[config.mk]
export PLATFORM = asap7
export DESIGN_NAME = gem_cluster_packer_flat
export DESIGN_NICKNAME = d
export VERILOG_FILES = /design/src/rtl/gem_pkg.sv /design/src/rtl/gem_cluster_packer_if.sv /design/src/rtl/gem_run_tracker.sv /design/src/rtl/gem_cluster_packer.sv /design/src/flat_wrapper.sv
export SDC_FILE = /design/constraint.sdc
export NUM_CORES = 1
export LEC_CHECK = 0
export ABC_AREA = 1
export BUFFER_PORTS_ARGS = -buffer_cell BUFx2_ASAP7_75t_R
export CAP_MARGIN = 20
export CORE_MARGIN = 1.2
export CORE_UTILIZATION = 40
export CORNER = TC
export DETAILED_ROUTE_END_ITERATION = 12
export PLACE_DENSITY = 0.68
export SLEW_MARGIN = 25
export SYNTH_ARGS = -nofsm -noshare
export SYNTH_HDL_FRONTEND = slang
export SYNTH_HIERARCHICAL = 1
export SYNTH_MINIMUM_KEEP_SIZE = 0
export SYNTH_SLANG_ARGS = --single-unit
[constraint.sdc]
# times in ps, capacitances in fF
create_clock -name clock -period 1720 [get_ports clock]
set_input_delay 172 -clock clock [delete_from_list [all_inputs] [get_ports clock]]
set_output_delay 172 -clock clock [all_outputs]
set_load 0.5 [all_outputs]
[src/rtl/gem_pkg.sv]
`default_nettype none
// ============================================================================
// Package : gem_pkg
// Shared GEM constants, cluster field layout and FEB-to-pad-address mapping.
// Revision: 1.0
// ============================================================================
package gem_pkg;

    localparam int MXFEB      = 24;
    localparam int MXCLUSTERS = 8;
    localparam int MXPADS     = 64;
    localparam int MXADRB     = 11;
    localparam int MXCNTB     = 3;
    localparam int MXCLSTB    = 14;
    localparam int MXWPTRB    = 4;

    localparam logic [MXCLSTB-1:0] BLANK_CLUSTER = 14'h07FF;

    // Field order matches the co-pad finder: cnt in the top bits, start pad below.
    typedef struct packed {
        logic [MXCNTB-1:0] cnt;
        logic [MXADRB-1:0] adr;
    } gem_cluster_t;

    typedef enum logic [1:0] {
        ST_IDLE  = 2'd0,
        ST_SCAN  = 2'd1,
        ST_FLUSH = 2'd2
    } pack_state_t;

    // FEBs tile the chamber as 8 rows of 3 columns, 64 pads per FEB.
    function automatic logic [MXADRB-1:0] feb_base(input logic [4:0] feb_id);
        logic [MXADRB-1:0] row;
        logic [MXADRB-1:0] col;
        row = MXADRB'(feb_id[2:0]);
        col = MXADRB'(feb_id[4:3]);
        return row * MXADRB'(192) + col * MXADRB'(64);
    endfunction

endpackage
`default_nettype wire

[src/rtl/gem_cluster_packer_if.sv]
`default_nettype none
// ============================================================================
// Interface : gem_cluster_packer_if
// FEB hit-word handshake and frame-close strobe into the cluster packer.
// Revision: 1.0
// ============================================================================
interface gem_cluster_packer_if;

    logic        feb_valid;
    logic        feb_ready;
    logic [4:0]  feb_id;
    logic [63:0] feb_hits;
    logic        frame_end;

    modport master (
        output feb_valid,
        output feb_id,
        output feb_hits,
        output frame_end,
        input  feb_ready
    );

    modport slave (
        input  feb_valid,
        input  feb_id,
        input  feb_hits,
        input  frame_end,
        output feb_ready
    );

endinterface
`default_nettype wire

[src/rtl/gem_run_tracker.sv]
`default_nettype none
// ============================================================================
// Module : gem_run_tracker
// Per-pad run-length tracker; GEM_CLUSTER_SPLIT_EN splits runs longer than 8 pads.
// Revision: 1.0
// ============================================================================
module gem_run_tracker
    import gem_pkg::*;
(
    input  wire                clk,
    input  wire                rst,
    input  wire                i_en,
    input  wire                i_hit,
    input  wire                i_last,
    input  wire [MXADRB-1:0]   i_adr,
    output logic               o_split_vld,
    output gem_cluster_t       o_split_cluster,
    output logic               o_close_vld,
    output gem_cluster_t       o_close_cluster
);

    logic              r_open;
    logic [MXADRB-1:0] r_start;
    logic [MXCNTB-1:0] r_len;

    logic              w_open_nxt;
    logic [MXADRB-1:0] w_start_nxt;
    logic [MXCNTB-1:0] w_len_nxt;

    always_comb begin
        w_open_nxt          = r_open;
        w_start_nxt         = r_start;
        w_len_nxt           = r_len;
        o_split_vld         = 1'b0;
        o_split_cluster.cnt = r_len;
        o_split_cluster.adr = r_start;
        o_close_vld         = 1'b0;
        o_close_cluster.cnt = r_len;
        o_close_cluster.adr = r_start;
        if (i_en) begin
            if (i_hit) begin
                if (!r_open) begin
                    w_open_nxt  = 1'b1;
                    w_start_nxt = i_adr;
                    w_len_nxt   = '0;
                end else if (r_len != '1) begin
                    w_len_nxt = r_len + 3'd1;
                end
`ifdef GEM_CLUSTER_SPLIT_EN
                else begin
                    o_split_vld = 1'b1;
                    w_start_nxt = i_adr;
                    w_len_nxt   = '0;
                end
`endif
            end else if (r_open) begin
                o_close_vld = 1'b1;
                w_open_nxt  = 1'b0;
            end
            // The last pad closes whatever run survives it, including this pad.
            if (i_last && w_open_nxt) begin
                o_close_vld         = 1'b1;
                o_close_cluster.cnt = w_len_nxt;
                o_close_cluster.adr = w_start_nxt;
                w_open_nxt          = 1'b0;
            end
        end
    end

    always_ff @(posedge clk or posedge rst) begin
        if (rst) begin
            r_open  <= 1'b0;
            r_start <= '0;
            r_len   <= '0;
        end else begin
            r_open  <= w_open_nxt;
            r_start <= w_start_nxt;
            r_len   <= w_len_nxt;
        end
    end

endmodule
`default_nettype wire

[src/rtl/gem_cluster_packer.sv]
`default_nettype none
// ============================================================================
// Module : gem_cluster_packer
// Scans FEB hit words into up to 8 GEM clusters per frame (GEM_CLUSTER_SPLIT_EN in tracker).
// Revision: 1.0
// ============================================================================
module gem_cluster_packer
    import gem_pkg::*;
(
    input  wire                  clock,
    input  wire                  reset,
    gem_cluster_packer_if.slave  feb,
    output logic [MXCLSTB-1:0]   cluster0,
    output logic [MXCLSTB-1:0]   cluster1,
    output logic [MXCLSTB-1:0]   cluster2,
    output logic [MXCLSTB-1:0]   cluster3,
    output logic [MXCLSTB-1:0]   cluster4,
    output logic [MXCLSTB-1:0]   cluster5,
    output logic [MXCLSTB-1:0]   cluster6,
    output logic [MXCLSTB-1:0]   cluster7,
    output logic                 clusters_valid,
    output logic [3:0]           n_clusters,
    output logic                 overflow
);

    localparam logic [MXWPTRB-1:0] WPTR_FULL = MXWPTRB'(MXCLUSTERS);

    pack_state_t          r_state;
    pack_state_t          w_state_nxt;

    logic [MXPADS-1:0]    r_hits;
    logic [MXADRB-1:0]    r_base;
    logic [5:0]           r_pad;
    logic                 r_pend;

    logic [MXCLSTB-1:0]   r_buf [MXCLUSTERS];
    logic [MXWPTRB-1:0]   r_wptr;
    logic                 r_ovf_int;

    logic [MXCLSTB-1:0]   r_out [MXCLUSTERS];
    logic                 r_valid;
    logic [3:0]           r_n;
    logic                 r_ovf;

    logic                 w_ready;
    logic                 w_accept;
    logic                 w_scan;
    logic                 w_last;

    logic                 w_split_vld;
    gem_cluster_t         w_split_cluster;
    logic                 w_close_vld;
    gem_cluster_t         w_close_cluster;

    logic                 w_wr_a;
    logic                 w_wr_b;
    logic [MXWPTRB-1:0]   w_ptr_b;
    logic [MXWPTRB-1:0]   w_wptr_nxt;
    logic                 w_drop;

    always_ff @(posedge clock or posedge reset) begin
        if (reset) begin
            r_state <= ST_IDLE;
        end else begin
            r_state <= w_state_nxt;
        end
    end

    always_comb begin
        w_state_nxt = r_state;
        w_ready     = 1'b0;
        w_accept    = 1'b0;
        w_scan      = 1'b0;
        w_last      = 1'b0;
        case (r_state)
            ST_IDLE: begin
                w_ready = 1'b1;
                if (feb.feb_valid) begin
                    w_accept    = 1'b1;
                    w_state_nxt = ST_SCAN;
                end else if (feb.frame_end) begin
                    w_state_nxt = ST_FLUSH;
                end
            end
            ST_SCAN: begin
                w_scan = 1'b1;
                if (r_pad == 6'(MXPADS - 1)) begin
                    w_last      = 1'b1;
                    w_state_nxt = (r_pend || feb.frame_end) ? ST_FLUSH : ST_IDLE;
                end
            end
            ST_FLUSH: begin
                w_state_nxt = ST_IDLE;
            end
            default: begin
                w_state_nxt = ST_IDLE;
            end
        endcase
    end

    assign feb.feb_ready = w_ready;

    gem_run_tracker u_run_tracker (
        .clk             (clock),
        .rst             (reset),
        .i_en            (w_scan),
        .i_hit           (r_hits[r_pad]),
        .i_last          (w_last),
        .i_adr           (r_base + MXADRB'(r_pad)),
        .o_split_vld     (w_split_vld),
        .o_split_cluster (w_split_cluster),
        .o_close_vld     (w_close_vld),
        .o_close_cluster (w_close_cluster)
    );

    // A split and a final close can both land in one cycle; the split is older.
    always_comb begin
        w_wr_a     = w_split_vld && (r_wptr < WPTR_FULL);
        w_ptr_b    = w_wr_a ? (r_wptr + 4'd1) : r_wptr;
        w_wr_b     = w_close_vld && (w_ptr_b < WPTR_FULL);
        w_wptr_nxt = w_wr_b ? (w_ptr_b + 4'd1) : w_ptr_b;
        w_drop     = (w_split_vld && !w_wr_a) || (w_close_vld && !w_wr_b);
    end

    always_ff @(posedge clock or posedge reset) begin
        if (reset) begin
            r_hits    <= '0;
            r_base    <= '0;
            r_pad     <= '0;
            r_pend    <= 1'b0;
            r_wptr    <= '0;
            r_ovf_int <= 1'b0;
            r_valid   <= 1'b0;
            r_n       <= '0;
            r_ovf     <= 1'b0;
            for (int i = 0; i < MXCLUSTERS; i++) begin
                r_buf[i] <= BLANK_CLUSTER;
                r_out[i] <= BLANK_CLUSTER;
            end
        end else begin
            r_valid <= 1'b0;
            if (w_accept) begin
                r_hits <= (feb.feb_id < 5'(MXFEB)) ? feb.feb_hits : '0;
                r_base <= feb_base(feb.feb_id);
                r_pad  <= '0;
                r_pend <= feb.frame_end;
            end
            if (w_scan) begin
                r_pad <= r_pad + 6'd1;
                if (feb.frame_end) begin
                    r_pend <= 1'b1;
                end
            end
            if (w_wr_a) begin
                r_buf[r_wptr[2:0]] <= w_split_cluster;
            end
            if (w_wr_b) begin
                r_buf[w_ptr_b[2:0]] <= w_close_cluster;
            end
            r_wptr <= w_wptr_nxt;
            if (w_drop) begin
                r_ovf_int <= 1'b1;
            end
            if (r_state == ST_FLUSH) begin
                for (int i = 0; i < MXCLUSTERS; i++) begin
                    r_out[i] <= r_buf[i];
                    r_buf[i] <= BLANK_CLUSTER;
                end
                r_n       <= r_wptr;
                r_ovf     <= r_ovf_int;
                r_ovf_int <= 1'b0;
                r_wptr    <= '0;
                r_pend    <= 1'b0;
                r_valid   <= 1'b1;
            end
        end
    end

    assign cluster0       = r_out[0];
    assign cluster1       = r_out[1];
    assign cluster2       = r_out[2];
    assign cluster3       = r_out[3];
    assign cluster4       = r_out[4];
    assign cluster5       = r_out[5];
    assign cluster6       = r_out[6];
    assign cluster7       = r_out[7];
    assign clusters_valid = r_valid;
    assign n_clusters     = r_n;
    assign overflow       = r_ovf;

endmodule
`default_nettype wire

[src/flat_wrapper.sv]
// flat-port wrapper written by rule: the top's interface ports become plain ports
module gem_cluster_packer_flat import gem_pkg::*;
  (clock, reset, cluster0, cluster1, cluster2, cluster3, cluster4, cluster5, cluster6, cluster7, clusters_valid, n_clusters, overflow, feb_feb_valid, feb_feb_id, feb_feb_hits, feb_frame_end, feb_feb_ready);
  gem_cluster_packer_if feb_i ();
  input  wire clock;
  input  wire reset;
  output logic [MXCLSTB-1:0] cluster0;
  output logic [MXCLSTB-1:0] cluster1;
  output logic [MXCLSTB-1:0] cluster2;
  output logic [MXCLSTB-1:0] cluster3;
  output logic [MXCLSTB-1:0] cluster4;
  output logic [MXCLSTB-1:0] cluster5;
  output logic [MXCLSTB-1:0] cluster6;
  output logic [MXCLSTB-1:0] cluster7;
  output logic clusters_valid;
  output logic [3:0] n_clusters;
  output logic overflow;
  input wire logic [$bits(feb_i.feb_valid)-1:0] feb_feb_valid;
  input wire logic [$bits(feb_i.feb_id)-1:0] feb_feb_id;
  input wire logic [$bits(feb_i.feb_hits)-1:0] feb_feb_hits;
  input wire logic [$bits(feb_i.frame_end)-1:0] feb_frame_end;
  output wire logic [$bits(feb_i.feb_ready)-1:0] feb_feb_ready;
  assign feb_i.feb_valid = feb_feb_valid;
  assign feb_i.feb_id = feb_feb_id;
  assign feb_i.feb_hits = feb_feb_hits;
  assign feb_i.frame_end = feb_frame_end;
  assign feb_feb_ready = feb_i.feb_ready;
  gem_cluster_packer u_core (.clock(clock), .reset(reset), .feb(feb_i), .cluster0(cluster0), .cluster1(cluster1), .cluster2(cluster2), .cluster3(cluster3), .cluster4(cluster4), .cluster5(cluster5), .cluster6(cluster6), .cluster7(cluster7), .clusters_valid(clusters_valid), .n_clusters(n_clusters), .overflow(overflow));
endmodule
Word level (Yosys, flattened, before mapping)

Index checks and enable logic that the tools add are counted.

Word-level logic and storage cells: 102
Output and inout port bits: 119
Bits in latches: 0
Bits in writable memories: 0
Memories: 0
Input port bits: 73
Register bits after elaboration: 334
Bits in read-only memories: 0

Reduce and logical (&&, ||, !) cells: 11
Add/subtract/negate cells: 5
Magnitude comparators: 5
Div/mod/pow operators: 0
Equality and inequality tests: 6
Bitwise logic cells: 1
Muxes and demuxes: 44
Shifts and indexed selects: 0
Multipliers: 1

Operators with widths:

| operator                                                                      | number |
|---|---|
| 112-bit two-way mux                                                           | 2 |
| 112-bit bitwise mux                                                           | 1 |
| 64-bit two-way mux                                                            | 1 |
| 14-bit demux with 3-bit select                                                | 1 |
| 14-bit two-way mux                                                            | 3 |
| 11-bit two-way mux                                                            | 2 |
| 1-bit two-way mux                                                             | 21 |
| 6-bit two-way mux                                                             | 2 |
| 11-bit by 6-bit adder with 11-bit output                                      | 1 |
| 11-bit by 8-bit adder with 11-bit output                                      | 1 |
| 3-bit two-way mux                                                             | 3 |
| 2-bit two-way mux                                                             | 4 |
| 4-bit two-way mux                                                             | 2 |
| 6-bit by 7-bit less-than comparator with 1-bit output (second input constant) | 1 |
| 6-bit by 1-bit adder with 6-bit output (second input constant)                | 1 |
| 1-bit binary-select mux with 6-bit select                                     | 1 |
| 6-bit == test (second input constant)                                         | 1 |
| 3-bit != test (second input constant)                                         | 2 |
| 2-bit nonzero test                                                            | 3 |
| 5-bit less-than comparator (second input constant)                            | 1 |
| 3-bit by 2-bit multiplier with 5-bit output (second input constant)           | 1 |
| 4-bit by 1-bit adder with 4-bit output (second input constant)                | 1 |
| 4-bit >= comparator (second input constant)                                   | 1 |
| 1-bit logical AND                                                             | 4 |
| 12 further kinds                                                              | 12 |

Logic depth before layout (Yosys ltp)

Gate-level depths: netlist of run 1.

Depth in word-level cells: 12
Gate-level depth with buffers: 22

By module

Netlist of run 1, hierarchy kept.

Modules (own cells, without submodules):

| module             | times used | area each (µm²) | cells each |
|---|---|---|---|
| gem_cluster_packer | 1          | 250.849         | 1851 |
| gem_run_tracker    | 1          | 18.808          | 141 |

Worst setup path before layout of run 1

OpenSTA, ideal clock, no wires.

Path type: register -> register
Start point: reg u_core.r_pad[0]
End point: reg u_core/r_buf[50] (netlist name)
Cell stages (with the launch flop): 23
Arrival time: 544.6 ps
Setup time: 22.0 ps
Slack: 1153.5 ps
Period minus slack after synthesis: 566.5 ps
Path through: DFFASRHQNx1 BUFx2 INVx2 BUFx2 NOR2x1 OAI21x1 AOI21x1 OAI21x1 AOI21x1 OAI21x1 NAND2x1 BUFx6f AND3x4 BUFx12f AO21x1 BUFx2 INVx1 NOR2x2 NAND2x2 NOR2x2 BUFx6f OR2x2 NAND2x2

RTL lines:

| element                                   | RTL line                  | text |
|---|---|---|
| start: declaration                        | gem_cluster_packer.sv:33  | `logic [5:0] r_pad;` |
| start signal: assignment                  | gem_cluster_packer.sv:149 | `r_pad <= r_pad + 6'd1;` |
| 1-bit binary-select mux with 6-bit select | gem_cluster_packer.sv:107 | `.i_hit (r_hits[r_pad]),` |
| 1-bit two-way mux (not written as such)   | gem_cluster_packer.sv:107 |  |
| 1-bit two-way mux                         | gem_run_tracker.sv:41     | `if (i_hit) begin` |
| 1-bit two-way mux                         | gem_run_tracker.sv:40     | `if (i_en) begin` |
| 1-bit logical AND                         | gem_run_tracker.sv:61     | `if (i_last && w_open_nxt) begin` |
| 1-bit two-way mux (*)                     | gem_run_tracker.sv:61     |  |
| 1-bit two-way mux (*)                     | gem_run_tracker.sv:40     |  |
| net u_core.w_close_vld                    | gem_cluster_packer.sv:52  | `logic w_close_vld;` |
| 1-bit logical AND (*)                     | gem_cluster_packer.sv:120 | `w_wr_b = w_close_vld && (w_ptr_b < WPTR_FULL);` |
| 2-bit nonzero test (no source line) (*)   | n/a                       |  |
| end signal: indexed assignment            | gem_cluster_packer.sv:155 | `r_buf[r_wptr[2:0]] <= w_split_cluster;` |
| end signal: indexed assignment            | gem_cluster_packer.sv:158 | `r_buf[w_ptr_b[2:0]] <= w_close_cluster;` |
| end: declaration                          | gem_cluster_packer.sv:36  | `logic [MXCLSTB-1:0] r_buf [MXCLUSTERS];` |

The timed path passes the listed nets; every way through them passes the cells marked *. The select of a mux whose other input is x is not followed.
A chain may end at the register's enable or synchronous reset.

Worst setup path after layout of run 1

Start point: reg u_core.r_pad[0]
End point: reg u_core/r_buf[82] (netlist name)

The elaborated chain is that of the path after synthesis.

==> results.toml, run 1 <==
[logic_synthesis]
synth.distinct_cells = 39
synth_compound_area_share_pct = 24.75
ys_warn_count = 34
synth_area_leader_cell = "DFFASRHQNx1"
yosys_register_bits = 328
synthXorXnorAreaFrac_pct = 0.2974
synth.top_cells.by_area = "DFFASRHQNx1 (46%), AO21x1 (9.1%), NOR2x1 (8.0%), OAI21x1 (7.1%), AOI21x1 (6.3%)"
synth_area_um2 = 269.7
ys_seq_area_share_pct = 46.11
synthAdderAreaFrac_pct = 0.07570
synth_comb_area_leader = "compound AO/OA/AOI/OAI gates"
synth_top_area_share_pct = 46.11
syn-instance-count = 1992
syn_avg_cell_area_um2 = 0.1354
synthSimpleGateAreaFrac_pct = 18.89

[layout]
mostFrequentLayoutCells = "DFFASRHQNx1 (328), TIEHIx1 (328), INVx1 (304)"
syn_to_final_growth_pct = 12.52
drive_gt1_share_pct = 16.20
diodes = 0
fin_area_um2 = 303.4
final_util_pct = 45.64
reg_top3 = "u_core/r_buf: 112 flops, u_core/r_hits: 64 flops"
regMostFlops = "u_core/r_buf"
largest_reg_flops = 112
final_net_count = 2480

[flow_run]
drv_cap = 0

[timing]
rsz0062_at_grt = "no"
period_needed_ps = 879.1
tightest_slew_ps = 271.5
finalMaxSlewViolations = 0
finalClockSkew_ps = 12.92
hold_viol = 0
tns_ps = 0
fin_worst_hold_slack_ps = 64.19
fmax_mhz = 1137
slew_headroom_pct = 15.15
min_period_over_period_pct = 51.11
finalSetupViolCount = 0

[die]
chipHeight_um = 28.36
ios = 192
die_area_um2 = 804.5
start_util_pct = 40.56
rows = 95
die_w_um = 28.36
core_area_um2 = 664.8

[clock_tree]
clockBufferDepth = 3
ctsHoldBuffers = 0
cts_setup_buffers = 0
root_buffer = "BUFx8"
cts_resized = 0
numCtsBuffers = 20
clock_sinks = 328
path_clk_slew_ps = 22
cts_tree = "done"
clk_latency_ps = 95
htree_levels = 1

[drt]
dr.pass1.iters = 4
antenna_left = 0
avgRoutedWirePerCell_um = 2.249
routed_wl_um = 5977
vias = 18250
drc = 0
drtIter0Drc = 663
wl_m4_um = 582
dr_wl_m3_um = 2986
via_per_inst = 6.865
m2Wirelength_um = 2279

[min_path]
min_path_type = "reg -> reg"

[critical_path]
cp-start-kind = "register"
cp_cell_sequence = "BUFx3 -> INVx2 -> AOI21x1 -> OAI21x1 -> AOI21x1 -> OAI21x1 -> AOI21x1 -> OAI21x1 -> NAND2x1 -> AND3x4 -> AO21x1 -> INVx1 -> NOR2x2 -> NAND2x2 -> NOR2x2 -> OAI21x1 -> AOI21x1"
critical_path_class = "reg -> reg"
cp.arrival_ps = 946
cp_slowest_cell = "INVx2"
max_stage_delay_ps = 108
rrSetupSlack_ps = 841
crit_fanout = 36
cp.required_ps = 1787
endpoint_kind = "register"

[grt]
grt_pass1_vias = 16490
grt_pass1_wl_um = 9194
grt_overflow = 0
grt_max_degree = 101
grt.total_usage_pct = 8.792

[placement]
postPlaceCellArea_um2 = 294.0
place.gp.congestion = 0.5566
io_buffers = 191
dp_hpwl_um = 4197

[pwr]
fin_total_pwr_w = 0.0005123
ir_drop_uv = 947.2
p_per_area_nw_per_um2 = 1688
p_leak_nw = 235.1

[run_status]
status = "completed"
[area by class of cell]
cell class,instances,area [µm²]
Multi-Input combinational cell,1204,118.7
Tap cell,238,6.940
Inverter,313,13.89
Clock inverter,10,1.123
Sequential cell,328,124.3
Clock buffer,26,7.013
Timing Repair Buffer,210,17.04
Fill cell,3354,361.4
Tie cell,329,14.39
[metal layers]
metal,GRT usage [%],vias to the layer above,share of wire (%)
M1,-,6794,-
M2,21.60,10320,38
M3,18.20,1018,50
M4,1.862,119,9.7
M5,1.183,0,2.1
M6,0,0,0
M7,0,-,0
[synthesized netlist by cell type, drive strengths merged]
master	number
DFFASRHQN	328
INV	313
AO21	283
NOR2	269
OAI21	165
AOI21	146
BUF	144
NAND2	120
AND3	88
OA21	43
AND2	35
OR2	22
NAND3	13
AO32	4
XOR2	3
AND4	2
OA211	2
TIEHI	2
XNOR2	2
AO22	1
AOI211	1
FA	1
OA22	1
OAI22	1
OR3	1
OR4	1
TIELO	1
[kinds of logic (layout without fill, tap and decap cells)]
group / Yosys count / count (layout)
xor+xnor: 5 / 5
other cells: 3 / 329
compound gates: 647 / 647
fa+ha+maj: 1 / 1
flops: 328 / 328
buf+inv: 457 / 559
simple gates: 551 / 551
[worst max-delay path: cells and delay by family, from the launching register on]
kind            cells  cell delay, ps
compound gates      9             214
buf+inv             3             196
simple gates        5             349
flops               1              55
[per-stage QoR]
| step | worst slack [ps] | instances |
|---|---|---|
| after detailed placement | 855.2 | 2619 |
| after global placement | 869.7 | 2617 |
| after global routing | 799.7 | 2658 |
| final | 840.9 | 2658 |
| after floorplan | 59.03 | 2318 |
| after CTS | 850.4 | 2655 |
[worst paths after layout]
kind,cells after the start,startpoint,end
max,17,u_core/r_pad[0],u_core/r_buf[82]
max reg2reg,17,u_core/r_pad[0],u_core/r_buf[82]
min reg2reg,2,u_core/r_buf[80],u_core/cluster2[10]
min in group asynchronous,2,reset,u_core/r_buf[12]
max in group asynchronous,4,reset,u_core/r_buf[29]
min,2,u_core/r_buf[80],u_core/cluster2[10]
[where the power goes]
group | internal (W) | total, W | leakage, nW | switching, W
sequential | 0.000183 | 0.000199 | 48.7 | 0.0000160
clock | 0.0000886 | 0.000173 | 12.0 | 0.0000842
combinational | 0.0000628 | 0.000140 | 174 | 0.0000772
Power figures use the tool's default switching activity.
==> run 2: changes to the inputs <==
--- a/config.mk
+++ b/config.mk
@@ -12,7 +12,7 @@
 export CORE_UTILIZATION = 40
 export CORNER = TC
 export DETAILED_ROUTE_END_ITERATION = 12
-export PLACE_DENSITY = 0.68
+export PLACE_DENSITY = 0.71
 export SLEW_MARGIN = 25
 export SYNTH_ARGS = -nofsm -noshare
 export SYNTH_HDL_FRONTEND = slang
==> constraint.sdc (replaced) <==
# times in ps, capacitances in fF
create_clock -name clock -period 800 [get_ports clock]
set_input_delay 80 -clock clock [delete_from_list [all_inputs] [get_ports clock]]
set_output_delay 80 -clock clock [all_outputs]
set_load 0.5 [all_outputs]
==> run 2 against run 1 <==
  * Sequential share of layout area fell by 0.30 points
  * Clock-buffer cell count fell by 1
  * Register-to-register slack got worse by 770 ps
  * Non-clock buffer count rose by 5
  * Clock skew fell by 2.3 ps
  * Power rose by 110%
  * Design area rose by 0.73%
  * First-iteration DRC count fell by 16%
  * Global-route usage barely moved
  * Setup slack got worse by 770 ps
  * Critical endpoint is now u_core/r_buf[73]
==> results.toml, run 2 (synthesized netlist as in run 1, its figures left out) <==
[run_status]
status = "completed"

[placement]
io_buffers = 191
postPlaceCellArea_um2 = 294.6
place.gp.congestion = 0.5724
dp_hpwl_um = 4166

[drt]
via_per_inst = 6.899
dr.pass1.iters = 4
drc = 0
routed_wl_um = 5940
drtIter0Drc = 554
vias = 18370
avgRoutedWirePerCell_um = 2.231
antenna_left = 0

[die]
die_area_um2 = 804.5
start_util_pct = 40.56
chipHeight_um = 28.36
core_area_um2 = 664.8
die_w_um = 28.36
ios = 192
rows = 95

[timing]
finalClockSkew_ps = 10.61
min_period_over_period_pct = 90.66
tightest_slew_ps = 258.1
slew_headroom_pct = 19.34
hold_viol = 0
finalMaxSlewViolations = 0
fmax_mhz = 1379
rsz0062_at_grt = "no"
period_needed_ps = 725.3
finalSetupViolCount = 0
tns_ps = 0

[clock_tree]
cts_resized = 0
cts_setup_buffers = 0
cts_tree = "done"
path_clk_slew_ps = 17
htree_levels = 1
clockBufferDepth = 3
clk_latency_ps = 93
root_buffer = "BUFx8"
numCtsBuffers = 20
clock_sinks = 328

[grt]
grt_max_degree = 145
grt.total_usage_pct = 8.759
grt_pass1_wl_um = 9194
grt_pass1_vias = 16500
grt_overflow = 0

[layout]
largest_reg_flops = 112
reg_top3 = "u_core/r_buf: 112 flops, u_core/r_hits: 64 flops"
drive_gt1_share_pct = 16.37
fin_area_um2 = 305.6
final_net_count = 2485
final_util_pct = 45.97
mostFrequentLayoutCells = "DFFASRHQNx1 (328), TIEHIx1 (328), INVx1 (304)"
regMostFlops = "u_core/r_buf"
diodes = 0
syn_to_final_growth_pct = 13.34

[critical_path]
crit_fanout = 29
critical_path_class = "reg -> reg"
r2r_start = "u_core/r_pad[2]"
cp.required_ps = 866
r2r_cells = 14
rrSetupSlack_ps = 75
cp-start-kind = "register"
reg2reg_to = "u_core/r_buf[73]"
endpoint_kind = "register"
cp.arrival_ps = 791

[pwr]
ir_drop_uv = 2348
p_per_area_nw_per_um2 = 3598
p_leak_nw = 240.8

[min_path]
min_path_type = "in -> async"

[flow_run]
drv_cap = 0
[run 2: report_power, final]
group          internal [W]  leakage, nW  switching (W)
clock              0.000189         12.1       0.000183
sequential         0.000394         48.7      0.0000329
combinational      0.000136          180       0.000165
total              0.000719          241       0.000381
[run 2: area by class of cell]
type	instances	area, µm²
Fill cell	3239	359.2
Sequential cell	328	124.3
Multi-Input combinational cell	1204	118.7
Timing Repair Buffer	215	18.92
Tie cell	329	14.39
Inverter	313	13.98
Tap cell	238	6.940
Clock buffer	25	6.911
Clock inverter	11	1.473
[run 2: through the flow]
stage / std cells / power (W) / setup slack [ps] / hold WS, ps
detailed placement: 2620 / 0.0007285 / 93.81 / 68.97
global route: 2663 / 0.001137 / 50.67 / 8.050
CTS: 2656 / 0.001098 / 86.28 / 14.83
global placement: 2616 / 0.0007222 / 100.3 / 68.46
floorplan: 2318 / 0.0007018 / 219.5 / 66.83
finish: 2663 / 0.001100 / 74.74 / 13.93
[run 2: how the worst max path moves through the flow]
stage	startpoint	end	slack, ps	cells after the start
floorplan	reset	u_core/cluster0[0]	219	1
global placement	u_core/r_pad[2]	u_core/r_buf[83]	100	14
detailed placement	u_core/r_pad[2]	u_core/r_buf[83]	94	14
CTS	u_core/r_pad[2]	u_core/r_buf[83]	86	14
global route	u_core/r_pad[2]	u_core/r_buf[74]	51	14
finish	u_core/r_pad[2]	u_core/r_buf[73]	75	14
[run 2: routing by layer]
layer	part of all wire [%]	track usage, %	wire length, µm	vias to the layer above
M5	2.8	1.377	166	0
M2	36	20.86	2143	10310
M6	0	0	0	0
M3	50	18.10	2974	1117
M4	11	2.389	655	143
M7	0	0	0	-
M1	-	-	-	6804
[run 2: repair_timing]
item	CTS	global route
endpoints found under the setup margin	0	0
endpoints found under the hold margin	0	3
hold buffers	0	1
[run 2: critical path: stages (launching register included)]
cell and delay [ps]:
DFFASRHQNx1 109, INVx1 89, AOI21x1 33, OAI21x1 16, AOI21x1 18, OAI21x1 13, NAND2x1 65, AND3x4 81
AO21x1 52, INVx1 24, NOR2x2 23, NAND2x2 25, NOR2x2 70, AOI21x1 28, OAI21x1 14
